[src/rtl/lua_cpu_pkg.sv]
// lua_cpu_pkg: definitions shared by the decoder, sequencer and operand fetch.
//   - TValue layout in memory (TV_STRIDE bytes: value word, then tt_ word)
//   - ISK_BIT: bit of a decoded B/C field that selects the constant table
//   - Lua type tags and opcode numbers
//   - Operand-fetch state encoding plus a helper that picks the next operand state
package lua_cpu_pkg;

    localparam int unsigned TV_STRIDE = 8;
    localparam int unsigned ISK_BIT   = 8;

    // Type tags (tt_)
    localparam logic [5:0] T_NIL      = 6'd0;
    localparam logic [5:0] T_BOOLEAN  = 6'd1;
    localparam logic [5:0] T_NUMBER   = 6'd3;
    localparam logic [5:0] T_STRING   = 6'd4;
    localparam logic [5:0] T_TABLE    = 6'd5;
    localparam logic [5:0] T_FUNCTION = 6'd6;

    // Opcodes (shared with the sequencer)
    localparam logic [5:0] OP_MOVE     = 6'd0,  OP_LOADK    = 6'd1,  OP_LOADBOOL = 6'd2;
    localparam logic [5:0] OP_LOADNIL  = 6'd3,  OP_GETUPVAL = 6'd4,  OP_GETGLOBAL = 6'd5;
    localparam logic [5:0] OP_GETTABLE = 6'd6,  OP_SETGLOBAL = 6'd7, OP_SETUPVAL = 6'd8;
    localparam logic [5:0] OP_SETTABLE = 6'd9,  OP_NEWTABLE = 6'd10, OP_SELF     = 6'd11;
    localparam logic [5:0] OP_ADD      = 6'd12, OP_SUB      = 6'd13, OP_MUL      = 6'd14;
    localparam logic [5:0] OP_DIV      = 6'd15, OP_MOD      = 6'd16, OP_POW      = 6'd17;
    localparam logic [5:0] OP_UNM      = 6'd18, OP_NOT      = 6'd19, OP_LEN      = 6'd20;
    localparam logic [5:0] OP_CONCAT   = 6'd21, OP_JMP      = 6'd22, OP_EQ       = 6'd23;
    localparam logic [5:0] OP_LT       = 6'd24, OP_LE       = 6'd25, OP_TEST     = 6'd26;
    localparam logic [5:0] OP_TESTSET  = 6'd27, OP_CALL     = 6'd28, OP_TAILCALL = 6'd29;
    localparam logic [5:0] OP_RETURN   = 6'd30, OP_FORLOOP  = 6'd31, OP_FORPREP  = 6'd32;
    localparam logic [5:0] OP_TFORLOOP = 6'd33, OP_SETLIST  = 6'd34, OP_CLOSE    = 6'd35;
    localparam logic [5:0] OP_CLOSURE  = 6'd36, OP_VARARG   = 6'd37;

    // Operand-fetch states; A states only reachable when the A operand is built in
    typedef enum logic [2:0] {
        StIdle,
        StAVal,
        StATt,
        StBVal,
        StBTt,
        StCVal,
        StCTt,
        StDone
    } of_state_e;

    // First value-read state among the operands still required, in A, B, C order
    function automatic of_state_e of_first_state(input logic need_a, input logic need_b,
                                                 input logic need_c);
        if (need_a) return StAVal;
        if (need_b) return StBVal;
        if (need_c) return StCVal;
        return StDone;
    endfunction

endpackage

[src/rtl/operand_fetch_if.sv]
// operand_fetch_if: Avalon-MM read-only master bus used by operand_fetch.
//   mem_address     32  word address driven by the master (0 when not reading)
//   mem_read         1  read strobe
//   mem_readdata    32  read data, valid in the cycle waitrequest is low
//   mem_waitrequest  1  slave stall
// Modports: master (operand_fetch side), slave (memory / bus side).
interface operand_fetch_if;

    logic [31:0] mem_address;
    logic        mem_read;
    logic [31:0] mem_readdata;
    logic        mem_waitrequest;

    modport master (
        output mem_address,
        output mem_read,
        input  mem_readdata,
        input  mem_waitrequest
    );

    modport slave (
        input  mem_address,
        input  mem_read,
        output mem_readdata,
        output mem_waitrequest
    );

endinterface

[src/rtl/operand_fetch_rk_addr_gen.sv]
// rk_addr_gen: combinational RK(x) address generator.
//   field    in   9  decoded operand field; bit ISK_BIT selects constant table
//   base     in  32  byte address of R(0)
//   k        in  32  byte address of K(0)
//   val_addr out 32  byte address of the TValue value word
//   tag_addr out 32  byte address of the TValue tt_ word (val_addr + 4)
// Arithmetic is 32-bit and wraps silently.
module rk_addr_gen #(
    parameter int unsigned TV_STRIDE = lua_cpu_pkg::TV_STRIDE
) (
    input  logic [8:0]  field,
    input  logic [31:0] base,
    input  logic [31:0] k,
    output logic [31:0] val_addr,
    output logic [31:0] tag_addr
);
    import lua_cpu_pkg::*;

    logic [31:0] offset;
    logic [31:0] origin;

    always_comb begin
        offset   = 32'(field[7:0]) * TV_STRIDE;
        origin   = field[ISK_BIT] ? k : base;
        val_addr = origin + offset;
        tag_addr = val_addr + 32'd4;
    end

endmodule

[src/rtl/operand_fetch.sv]
// operand_fetch: fetches RK(B) and RK(C) TValues for the execute stage.
//   clk, rst               clock, asynchronous active-high reset
//   mem                    Avalon master (operand_fetch_if.master); all-zero when idle so it
//                          can be OR-ed onto the shared bus
//   fetch_regs             level request, held until done
//   need_b, need_c         operand required by the opcode
//   B, C                   decoded fields (bit 8 = ISK)
//   base, k                byte addresses of R(0) and K(0)
//   data_b/type_b, data_c/type_c  captured value word and tag, held until overwritten
//   done                   one-cycle completion pulse
// Optional build macro OPERAND_FETCH_A_EN adds need_a, A, data_a, type_a and an R(A) fetch
// ahead of B.
module operand_fetch #(
    parameter int unsigned TV_STRIDE = lua_cpu_pkg::TV_STRIDE,
    parameter int unsigned TAG_W     = 6
) (
    input  logic              clk,
    input  logic              rst,
    operand_fetch_if.master   mem,
    input  logic              fetch_regs,
    input  logic              need_b,
    input  logic              need_c,
    input  logic [8:0]        B,
    input  logic [8:0]        C,
    input  logic [31:0]       base,
    input  logic [31:0]       k,
`ifdef OPERAND_FETCH_A_EN
    input  logic              need_a,
    input  logic [7:0]        A,
    output logic [31:0]       data_a,
    output logic [TAG_W-1:0]  type_a,
`endif
    output logic [31:0]       data_b,
    output logic [TAG_W-1:0]  type_b,
    output logic [31:0]       data_c,
    output logic [TAG_W-1:0]  type_c,
    output logic              done
);
    import lua_cpu_pkg::*;

    of_state_e state_q, state_d;

    logic [31:0]      data_b_q, data_b_d, data_c_q, data_c_d;
    logic [TAG_W-1:0] type_b_q, type_b_d, type_c_q, type_c_d;
    logic [31:0]      b_val_addr, b_tag_addr, c_val_addr, c_tag_addr;
    logic             rd;
    logic [31:0]      addr;
    logic             want_a;

    rk_addr_gen #(.TV_STRIDE(TV_STRIDE)) u_addr_b (
        .field    (B),
        .base     (base),
        .k        (k),
        .val_addr (b_val_addr),
        .tag_addr (b_tag_addr)
    );

    rk_addr_gen #(.TV_STRIDE(TV_STRIDE)) u_addr_c (
        .field    (C),
        .base     (base),
        .k        (k),
        .val_addr (c_val_addr),
        .tag_addr (c_tag_addr)
    );

`ifdef OPERAND_FETCH_A_EN
    logic [31:0]      data_a_q, data_a_d;
    logic [TAG_W-1:0] type_a_q, type_a_d;
    logic [31:0]      a_val_addr, a_tag_addr;

    // R(A) is always a stack register, so the ISK bit is forced low
    rk_addr_gen #(.TV_STRIDE(TV_STRIDE)) u_addr_a (
        .field    ({1'b0, A}),
        .base     (base),
        .k        (k),
        .val_addr (a_val_addr),
        .tag_addr (a_tag_addr)
    );

    assign want_a = need_a;
    assign data_a = data_a_q;
    assign type_a = type_a_q;
`else
    assign want_a = 1'b0;
`endif

    always_comb begin
        state_d  = state_q;
        rd       = 1'b0;
        addr     = '0;
        data_b_d = data_b_q;
        type_b_d = type_b_q;
        data_c_d = data_c_q;
        type_c_d = type_c_q;
`ifdef OPERAND_FETCH_A_EN
        data_a_d = data_a_q;
        type_a_d = type_a_q;
`endif
        // Dropping fetch_regs only takes effect at a word boundary: the read in flight
        // stays asserted until accepted, then the FSM returns to idle without done.
        unique case (state_q)
            StIdle: begin
                if (fetch_regs) state_d = of_first_state(want_a, need_b, need_c);
            end
`ifdef OPERAND_FETCH_A_EN
            StAVal: begin
                rd   = 1'b1;
                addr = a_val_addr;
                if (!mem.mem_waitrequest) begin
                    data_a_d = mem.mem_readdata;
                    state_d  = fetch_regs ? StATt : StIdle;
                end
            end
            StATt: begin
                rd   = 1'b1;
                addr = a_tag_addr;
                if (!mem.mem_waitrequest) begin
                    type_a_d = mem.mem_readdata[TAG_W-1:0];
                    state_d  = fetch_regs ? of_first_state(1'b0, need_b, need_c) : StIdle;
                end
            end
`endif
            StBVal: begin
                rd   = 1'b1;
                addr = b_val_addr;
                if (!mem.mem_waitrequest) begin
                    data_b_d = mem.mem_readdata;
                    state_d  = fetch_regs ? StBTt : StIdle;
                end
            end
            StBTt: begin
                rd   = 1'b1;
                addr = b_tag_addr;
                if (!mem.mem_waitrequest) begin
                    type_b_d = mem.mem_readdata[TAG_W-1:0];
                    state_d  = fetch_regs ? of_first_state(1'b0, 1'b0, need_c) : StIdle;
                end
            end
            StCVal: begin
                rd   = 1'b1;
                addr = c_val_addr;
                if (!mem.mem_waitrequest) begin
                    data_c_d = mem.mem_readdata;
                    state_d  = fetch_regs ? StCTt : StIdle;
                end
            end
            StCTt: begin
                rd   = 1'b1;
                addr = c_tag_addr;
                if (!mem.mem_waitrequest) begin
                    type_c_d = mem.mem_readdata[TAG_W-1:0];
                    state_d  = fetch_regs ? StDone : StIdle;
                end
            end
            StDone: begin
                state_d = StIdle;
            end
            default: begin
                state_d = StIdle;
            end
        endcase
    end

    always_ff @(posedge clk or posedge rst) begin
        if (rst) begin
            state_q  <= StIdle;
            data_b_q <= '0;
            type_b_q <= '0;
            data_c_q <= '0;
            type_c_q <= '0;
`ifdef OPERAND_FETCH_A_EN
            data_a_q <= '0;
            type_a_q <= '0;
`endif
        end else begin
            state_q  <= state_d;
            data_b_q <= data_b_d;
            type_b_q <= type_b_d;
            data_c_q <= data_c_d;
            type_c_q <= type_c_d;
`ifdef OPERAND_FETCH_A_EN
            data_a_q <= data_a_d;
            type_a_q <= type_a_d;
`endif
        end
    end

    // Bus strobes decode from the registered state only, so reset clears them at once
    assign mem.mem_read    = rd;
    assign mem.mem_address = addr;
    assign done            = (state_q == StDone);
    assign data_b          = data_b_q;
    assign type_b          = type_b_q;
    assign data_c          = data_c_q;
    assign type_c          = type_c_q;

endmodule

[src/flat_wrapper.sv]
// flat-port wrapper written by rule: the top's interface ports become plain ports
module operand_fetch_flat import lua_cpu_pkg::*;
#(
    parameter int unsigned TV_STRIDE = lua_cpu_pkg::TV_STRIDE,
    parameter int unsigned TAG_W     = 6
)
  (clk, rst, fetch_regs, need_b, need_c, B, C, base, k, data_b, type_b, data_c, type_c, done, mem_mem_address, mem_mem_read, mem_mem_readdata, mem_mem_waitrequest);
  operand_fetch_if mem_i ();
  input  logic clk;
  input  logic rst;
  input  logic fetch_regs;
  input  logic need_b;
  input  logic need_c;
  input  logic [8:0] B;
  input  logic [8:0] C;
  input  logic [31:0] base;
  input  logic [31:0] k;
  output logic [31:0] data_b;
  output logic [TAG_W-1:0] type_b;
  output logic [31:0] data_c;
  output logic [TAG_W-1:0] type_c;
  output logic done;
  output wire logic [$bits(mem_i.mem_address)-1:0] mem_mem_address;
  output wire logic [$bits(mem_i.mem_read)-1:0] mem_mem_read;
  input wire logic [$bits(mem_i.mem_readdata)-1:0] mem_mem_readdata;
  input wire logic [$bits(mem_i.mem_waitrequest)-1:0] mem_mem_waitrequest;
  assign mem_mem_address = mem_i.mem_address;
  assign mem_mem_read = mem_i.mem_read;
  assign mem_i.mem_readdata = mem_mem_readdata;
  assign mem_i.mem_waitrequest = mem_mem_waitrequest;
  operand_fetch #(.TV_STRIDE(TV_STRIDE), .TAG_W(TAG_W)) u_core (.clk(clk), .rst(rst), .mem(mem_i), .fetch_regs(fetch_regs), .need_b(need_b), .need_c(need_c), .B(B), .C(C), .base(base), .k(k), .data_b(data_b), .type_b(type_b), .data_c(data_c), .type_c(type_c), .done(done));
endmodule
[config.mk]
export PLATFORM = asap7
export DESIGN_NAME = operand_fetch_flat
export DESIGN_NICKNAME = d
export VERILOG_FILES = /design/src/rtl/lua_cpu_pkg.sv /design/src/rtl/operand_fetch_if.sv /design/src/rtl/operand_fetch_rk_addr_gen.sv /design/src/rtl/operand_fetch.sv /design/src/flat_wrapper.sv
export SDC_FILE = /design/constraint.sdc
export NUM_CORES = 1
export LEC_CHECK = 0
export ABC_CLOCK_PERIOD_IN_PS = 600
export BUFFER_PORTS_ARGS = -buffer_cell BUFx2_ASAP7_75t_R
export CAP_MARGIN = 10
export CORE_MARGIN = 2.5
export CORE_UTILIZATION = 25
export CORNER = BC
export CTS_CLUSTER_DIAMETER = 15
export DETAILED_ROUTE_END_ITERATION = 12
export PLACE_DENSITY = 0.48
export SETUP_SLACK_MARGIN = 15.0
export SYNTH_ARGS = -nofsm -noshare
export SYNTH_HDL_FRONTEND = slang
export SYNTH_HIERARCHICAL = 1
export SYNTH_MINIMUM_KEEP_SIZE = 0
export SYNTH_SLANG_ARGS = --single-unit
export TNS_END_PERCENT = 20
[constraint.sdc]
# times in ps, capacitances in fF
create_clock -name clk -period 600 [get_ports clk]
set_input_delay 60 -clock clk [delete_from_list [all_inputs] [get_ports clk]]
set_output_delay 60 -clock clk [all_outputs]
set_load 1 [all_outputs]
==> results of run 1 <==
[cell usage in the layout (no fill, tap or decap), types with 55 or more instances in the layout]
cell type    instances
BUFx2              230
AND2x2             119
INVx1              110
AO21x1             105
NAND2x1             94
OA21x2              84
DFFASRHQNx1         79
TIEHIx1             79
XNOR2x2             57
AND3x1              55
[sequential cells by signal, indices dropped and copies added, names as in the netlist]
name / cells
u_core/data_b: 32
u_core/data_c: 32
u_core/state_q: 3
u_core/type_b: 6
u_core/type_c: 6
[power groups by stage]
| stage | Clock, W | Combinational (W) | Sequential, W |
|---|---|---|---|
| after global routing | 0.000187 | 0.000925 | 0.000449 |
| after global placement | 0 | 0.000885 | 0.000448 |
| final | 0.000178 | 0.000878 | 0.000442 |
| after floorplan | 0 | 0.000661 | 0.000423 |
| after CTS | 0.000181 | 0.000888 | 0.000444 |
| after detailed placement | 0 | 0.000884 | 0.000448 |
[critical path: cells and delay by family]
family	cells	cell delay [ps]
AOI/OAI and AO/OA	6	155
buffers and inverters	2	31
adders and majority gates	1	25
xor gates and xnor gates	1	19
and+or+nand+nor	8	215
[kinds of logic after synthesis]
group                    Yosys count  synth area share
AO/OA/AOI/OAI                    307            0.2611
XOR/XNOR                         107            0.1301
adder cells (fa/ha/maj)            8          0.008961
buffers and inverters            188           0.08895
flip-flops                        79            0.2245
other                              1         0.0003278
AND/OR/NAND/NOR                  398            0.2861
[how the worst max path moves through the flow]
stage / startpoint / endpoint
floorplan: B[8] / mem_mem_address[27]
global placement: B[8] / mem_mem_address[27]
detailed placement: B[8] / mem_mem_address[27]
CTS: B[8] / mem_mem_address[27]
global route: B[8] / mem_mem_address[27]
finish: B[8] / mem_mem_address[27]
[routing by layer]
layer / GRT usage / part of all wire / vias to the layer above
M7: 0 / 0 / -
M2: 0.1486 / 0.44 / 6175
M3: 0.1040 / 0.41 / 646
M1: - / - / 4241
M5: 0.01743 / 0.044 / 2
M4: 0.02908 / 0.11 / 124
M6: 0 / 0 / 0
[layout make-up]
cell class / count / area [um2]
Clock buffer: 13 / 2.289
Tie cell: 79 / 3.455
Inverter: 123 / 5.599
Clock inverter: 3 / 0.2624
Multi-Input combinational cell: 820 / 91.59
Tap cell: 168 / 4.899
Sequential cell: 79 / 29.95
Fill cell: 2544 / 367.1
Timing Repair Buffer: 237 / 17.86
[metrics by stage]
step | hold slack, ps | instances | instance area, um2 | util
after floorplan | 46.60 | 1166 | 136.8 | -
after global placement | 47.80 | 1504 | 152.7 | 0.2920
after detailed placement | 47.83 | 1504 | 152.7 | 0.2920
after CTS | 31.41 | 1520 | 155.3 | 0.2969
after global routing | 16.98 | 1522 | 155.9 | 0.2981
final | 18.49 | 1522 | 155.9 | 0.2981
==> impl_metrics.tcl, run 1 <==
set metrics [dict create \
    status "complete, no violations" \
    h-tree-depth 3 \
    r2r-end "u_core/data_b[25]" \
    critical_path.cell_chain "BUFx2 > AND2x2 > AO21x1 > NAND2x1 > FAx1 > AOI221x1 > NOR3x1 > AO221x1 > AO33x2 > OR4x1 > OR5x1 > OR5x1 > OR4x1 > XNOR2x2 > AND2x2 > AO21x1 > AO222x2 > BUFx2" \
    wl_m4_um 465 \
    power_w 0.001498 \
    finalCritPeriodShare 0.9481 \
    synth_area_leaders "DFFASRHQNx1 22%, AND2x2 7.8%, AO21x1 6.9%" \
    post_cts_resized 0 \
    dp_hpwl_um 3403 \
    cts_root_buf "BUFx8" \
    core-area_um2 523.0 \
    yosysTopAreaCell "DFFASRHQNx1" \
    syn_avg_cell_area_um2 0.1226 \
    seqPwrFrac 0.295 \
    slowest_stage "OR5x1" \
    critPathMaxStageDelay_ps 44 \
    post_synth_num_cell_types 44 \
    arrival_ps 509 \
    hold_buffers 0 \
    finalSetupViolations 0 \
    skew_ps 1.632 \
    io_pins 230 \
    path_clk_slew_ps 13 \
    drt-pass1-iter-count 4 \
    area_growth_pct 16.85 \
    fmaxAchievable_ghz 1.758 \
    pwr_density_cell_nw_per_um2 9606 \
    synth_cells 1088 \
    std_cell_rows 84 \
    drt-m2-wl_um 1839 \
    cap_viol_max_count 0 \
    p_switching_w 0.0005643 \
    max_slew_margin 0.2249 \
    end_kind "output port" \
    grt_overflow_total 0 \
    start_util 0.2551 \
    leakage_nw 93.65 \
    r2r-start "u_core/state_q[0]" \
    cts.sinks 79 \
    cp-start-kind "input port" \
    routed_wl_um 4208 \
    intPower_w 0.0009332 \
    vias_per_cell 7.351 \
    r2r_slack_ps 258 \
    tns_ps 0 \
    cts_buffers 9 \
    fin_nets 1471 \
    cts_setup_buffers 0 \
    rr_worst_depth 4 \
    worstMarginPinSlew_ps 248.0 \
    clockPowerShare 0.119 \
    async_flop_share 1.000 \
    cp.required_ps 540 \
    final_layout_size_suffix_gt1_frac 0.4638 \
    chipWidth_um 28.10 \
    die_area_um2 789.7 \
    clock_path_buffers 2 \
    route.m3.wl_um 1715 \
    die_h_um 28.10 \
    drt-initial-drc-count 301 \
    p_sw_frac 0.3768 \
    detailedPlace.worstSlack_ps 31.73 \
    drv_slew 0 \
    grt_max_degree 80 \
    grt_first_pass_wirelength_um 6083 \
    yosys.cell_count.top_type "AND2x2" \
    rsz0062_at_grt "no" \
    synth.yosys.seq_area_share 0.2245 \
    hp-class "input port to asynchronous set/reset pin" \
    finalCriticalPeriod_ps 568.9 \
    num_vias 11190 \
    timing.final.ws_setup_ps 31.12 \
    synth_seq_cells 79 \
    diodes 0 \
    vdd_ir_drop_max_mv 2.637 \
    synth_top_area_share 0.2245 \
    yosysWarnings 35 \
    grt_use_total 0.06092 \
    cts_tree "built" \
    synth_area_um2 133.4 \
    drc_errors 0 \
    avgRoutedWirePerCell_um 2.765 \
    ys.flop_type "DFFASRHQNx1" \
    clk_latency_ps 41 \
    crit_type "input port to output port" \
    grt_pass1_vias 9781 \
    synthTopCellsByCount "119 x AND2x2, 111 x INVx1, 105 x AO21x1" \
    cp_max_fo 4 \
    drt.antenna.violating_nets 0 \
    gp_congestion 0.5618 \
    port-buffer-count 229 \
    hold_viol_final 0 \
    pwr-share-comb 0.586 \
]
(Power assumes the default switching activity.)
==> inputs of run 2 (changes only) <==
--- a/config.mk
+++ b/config.mk
@@ -11,6 +11,7 @@
 export CORE_MARGIN = 2.5
 export CORE_UTILIZATION = 25
 export CORNER = BC
+export CTS_BUF_LIST = BUFx16f_ASAP7_75t_R
 export CTS_CLUSTER_DIAMETER = 15
 export DETAILED_ROUTE_END_ITERATION = 12
 export PLACE_DENSITY = 0.48
==> run 2 against run 1 <==
  * Critical path depth unchanged
  * Clock power increased by 29%
  * Core utilization rose by 0.16 points
  * Die area unchanged
  * Sequential power about the same
  * Sequential cell count did not move
  * Non-clock buffer count unchanged
  * Largest cell class unchanged
==> impl_metrics.tcl, run 2 (synthesis results as in run 1) <==
set metrics [dict create \
    start_util 0.2551 \
    drv_slew 0 \
    chipWidth_um 28.10 \
    final_layout_size_suffix_gt1_frac 0.4631 \
    drt-m2-wl_um 1812 \
    hold_viol_final 0 \
    status "complete, no violations" \
    final_design_area_no_fill_um2 156.7 \
    seq_area_um2 29.95 \
    diodes 0 \
    std_cell_rows 84 \
    area_growth_pct 17.46 \
    finalCritPeriodShare 0.9478 \
    multi_input_area_um2 91.59 \
    drt.antenna.violating_nets 0 \
    fillers 2544 \
    post_cts_resized 0 \
    mostFrequentLayoutCell "BUFx2" \
    cap_viol_max_count 0 \
    skew_ps 2.219 \
    drt-pass1-iter-count 4 \
    cp.required_ps 540 \
    fmaxAchievable_ghz 1.759 \
    grt_first_pass_wirelength_um 6084 \
    die_area_um2 789.7 \
    num_vias 11190 \
    placed_area_um2 152.7 \
    rsz0062_at_grt "no" \
    r2r_slack_ps 257 \
    drt-initial-drc-count 301 \
    vdd_ir_drop_max_mv 3.214 \
    tns_ps 0 \
    cts_buffers 9 \
    end_kind "output port" \
    finalSetupViolations 0 \
    grt_pass1_vias 9787 \
    io_pins 230 \
    hold_buffers 0 \
    path_clk_slew_ps 8 \
    leakage_nw 94.68 \
    cts.sinks 79 \
    worstMarginPinSlew_ps 248.7 \
    grt_use_total 0.06098 \
    arrival_ps 509 \
    die_h_um 28.10 \
    hp-class "input port to asynchronous set/reset pin" \
    cts_tree "built" \
    wl_m4_um 480 \
    drc_errors 0 \
    route.m3.wl_um 1726 \
    crit_type "input port to output port" \
    vias_per_cell 7.353 \
    h-tree-depth 3 \
    clock_path_buffers 2 \
    dp_hpwl_um 3403 \
    cts_root_buf "BUFx16f" \
    pwr_density_cell_nw_per_um2 9891 \
    cts_setup_buffers 0 \
    core-area_um2 523.0 \
    avgRoutedWirePerCell_um 2.764 \
    grt_overflow_total 0 \
    routed_wl_um 4207 \
    cp_max_fo 4 \
    clk_latency_ps 37 \
    cp-start-kind "input port" \
    finalCriticalPeriod_ps 568.7 \
    max_slew_margin 0.2227 \
    fin_nets 1471 \
    gp_congestion 0.5618 \
    grt_max_degree 80 \
    final_cell_mix "229 x BUFx2, 119 x AND2x2, 111 x INVx1" \
    port-buffer-count 229 \
]
-- run 2: cell types whose count changed in the layout (fill, tap and decap cells not counted), sizes merged --
| cell | before | now |
|---|---|---|
| BUF | 250 | 246 |
| INV | 126 | 130 |
-- run 2: worst paths after layout --
kind	from	end	depth (start not counted)
max reg2reg	u_core/state_q[0]	u_core/data_b[7]	4
max in group asynchronous	rst	u_core/type_b[5]	3
min in group clk	mem_mem_readdata[14]	u_core/data_b[14]	2
min	rst	u_core/data_c[7]	2
min reg2reg	u_core/data_c[14]	u_core/data_c[14]	2
max	B[8]	mem_mem_address[27]	18
-- run 2: cell type report --
class	count	area share
repair buffers	237	0.1140
clock buffers	9	0.01842
flip-flops and latches	79	0.1911
tie cells	79	0.02205
inverters	123	0.03572
clock inverters	7	0.003070
multi-input cells	820	0.5844
well taps	168	0.03126
-- run 2: report_power, final --
group	switching [W]	total, W	leakage [nW]	internal [W]
clock network	0.0000890	0.000230	3.25	0.000141
logic	0.000399	0.000877	81.7	0.000478
registers	0.0000891	0.000443	9.78	0.000354
-- run 2: per-stage QoR --
stage          setup slack [ps]  cells  total power, W    util  hold slack, ps
6_report                  31.34   1522        0.001550  0.2997           28.72
5_1_grt                   18.26   1522        0.001614  0.2997           26.89
4_1_cts                   31.46   1520        0.001566  0.2985           35.68
3_5_place_dp              31.73   1504        0.001332  0.2920           47.83
3_3_place_gp              35.41   1504        0.001333  0.2920           47.80
2_1_floorplan             79.71   1166        0.001084       -           46.60
-- run 2: layer usage --
metal,share of wire,global-route usage,up-vias
M1,-,-,4241
M2,0.43,0.1482,6141
M3,0.41,0.1043,678
M4,0.11,0.02980,125
M5,0.044,0.01713,6
M6,0.00024,0,0
M7,0,0,-
-- run 2: worst max-delay path, cell delays in order --
cell and delay [ps]:
BUFx2 15, AND2x2 17, AO21x1 22, NAND2x1 14, FAx1 25, AOI221x1 27, NOR3x1 25, AO221x1 25
AO33x2 35, OR4x1 31, OR5x1 42, OR5x1 44, OR4x1 30, XNOR2x2 19, AND2x2 13, AO21x1 16
AO222x2 30, BUFx2 16
==> inputs of run 3 (changes only) <==
--- a/config.mk
+++ b/config.mk
@@ -8,7 +8,6 @@
 export ABC_CLOCK_PERIOD_IN_PS = 600
 export BUFFER_PORTS_ARGS = -buffer_cell BUFx2_ASAP7_75t_R
 export CAP_MARGIN = 10
-export CORE_MARGIN = 2.5
 export CORE_UTILIZATION = 25
 export CORNER = BC
 export CTS_BUF_LIST = BUFx16f_ASAP7_75t_R
==> run 3 against run 2 <==
  * Clock-buffer cell count did not move
  * Hold slack improved by 3.4 ps
  * Cell area rose by 0.13%
  * Final cell count rose by 0.33%
  * Sequential power fell by 3%
  * Critical endpoint unchanged
  * Largest cell class unchanged
  * Highest routed layer is now M5
==> impl_metrics.tcl, run 3 (synthesis results as in run 1) <==
set metrics [dict create \
    status "complete, no violations" \
    fin_nets 1475 \
    cts_root_buf "BUFx16f" \
    cp_max_fo 7 \
    finalCriticalPeriod_ps 570.5 \
    diodes 0 \
    wl_m4_um 337 \
    start_util 0.2521 \
    post_cts_resized 0 \
    route.m3.wl_um 1746 \
    finalCritPeriodShare 0.9508 \
    num_vias 11310 \
    fmaxAchievable_ghz 1.753 \
    avgRoutedWirePerCell_um 2.544 \
    drv_slew 0 \
    path_clk_slew_ps 10 \
    grt_use_total 0.07103 \
    fillers 2577 \
    final_layout_size_suffix_gt1_frac 0.4650 \
    mostFrequentLayoutCell "BUFx2" \
    cts_buffers 9 \
    die_h_um 25.10 \
    hold_ws_ps 32.14 \
    clock_path_buffers 2 \
    hold_viol_final 0 \
    tns_ps 0 \
    grt_pass1_vias 9972 \
    timing.final.ws_setup_ps 29.54 \
    routed_wl_um 3884 \
    hold_buffers 0 \
    cts.sinks 79 \
    drt.antenna.violating_nets 0 \
    gp_congestion 0.5694 \
    drt-pass1-iter-count 4 \
    cp.required_ps 540 \
    finalSetupViolations 0 \
    end_kind "output port" \
    pwr_density_cell_nw_per_um2 9853 \
    die_area_um2 630.1 \
    top_layer_used "M5" \
    clk_latency_ps 37 \
    max_slew_margin 0.2445 \
    vias_per_cell 7.409 \
    h-tree-depth 3 \
    grt_first_pass_wirelength_um 5747 \
    crit_type "input port to output port" \
    io_pins 230 \
    detailedPlace.worstSlack_ps 29.25 \
    cp-start-kind "input port" \
    power_w 0.001546 \
    port-buffer-count 229 \
    rsz0062_at_grt "no" \
    cts_tree "built" \
    hp-class "input port to asynchronous set/reset pin" \
    drc_errors 0 \
    final_cell_mix "229 x BUFx2, 119 x AND2x2, 110 x INVx1" \
    arrival_ps 510 \
    leakage_nw 94.61 \
    drt-m2-wl_um 1693 \
    skew_ps 2.191 \
    vdd_ir_drop_max_mv 2.858 \
    std_cell_rows 85 \
    worstMarginPinSlew_ps 241.7 \
    dp_hpwl_um 3121 \
    grt_overflow_total 0 \
    chipWidth_um 25.10 \
    cap_viol_max_count 0 \
    drt-initial-drc-count 241 \
    grt_max_degree 65 \
    area_growth_pct 17.62 \
    core-area_um2 529.2 \
]
run 3: cell types whose count changed in the layout (fill, tap and decap cells not counted), sizes merged:
cell     change
BUF          +4
INV          -2
CKINVDC      +1
run 3: per-layer routing:
layer	vias up	track usage
M3	679	0.1337
M7	-	0
M5	0	0.01403
M2	6253	0.1764
M1	4251	-
M6	0	0
M4	131	0.02226
run 3: layout make-up:
cell class,count,area [um2],area share
timing repair buffer,241,17.74,0.1131
clock inverter,6,0.7436,0.004738
tap,170,4.957,0.03159
tie,79,3.455,0.02202
sequential,79,29.95,0.1908
clock buffer,9,2.887,0.01840
multi-input combinational,820,91.59,0.5837
inverter,123,5.599,0.03568
run 3: power breakdown:
group          switching [W]  leakage [nW]  internal [W]
clock              0.0000919          3.34      0.000142
sequential         0.0000754          9.78      0.000354
combinational       0.000407          81.5      0.000475
total               0.000574          94.6      0.000972
run 3: final timing paths:
kind                       slack (ps)  cells past startpoint            startpoint                   to
setup / recovery                   30                     18                  B[8]  mem_mem_address[27]
hold / removal                     32                      2                   rst    u_core/data_c[16]
setup reg to reg                  279                      4     u_core/state_q[2]     u_core/data_b[6]
hold reg to reg                    48                      2     u_core/data_c[23]    u_core/data_c[23]
max in group asynchronous         454                      3                   rst    u_core/data_c[25]
min in group clk                   38                      2  mem_mem_readdata[14]    u_core/data_c[14]
run 3: critical path, cell delays in order:
cell	delay, ps
BUFx2	18
AND2x2	17
AO21x1	17
NAND2x1	12
FAx1	27
AOI221x1	32
OA21x2	27
OR4x1	26
AO33x2	33
OR4x1	31
OR5x1	39
OR5x1	43
OR4x1	30
XNOR2x2	18
AND2x2	13
AO21x1	15
AO222x2	30
BUFx2	16
run 3: timing repair:
item                                    in CTS  in global routing
hold endpoints to repair                     0                  0
endpoints found under the setup margin       0                  1
setup buffers                                0                  4
run 3: stage by stage:
| step | utilization | instances | area [um2] |
|---|---|---|---|
| after global routing | 0.2965 | 1527 | 156.9 |
| after floorplan | - | 1166 | 136.8 |
| after global placement | 0.2890 | 1508 | 152.9 |
| final | 0.2965 | 1527 | 156.9 |
| after CTS | 0.2959 | 1523 | 156.6 |
| after detailed placement | 0.2890 | 1508 | 152.9 |
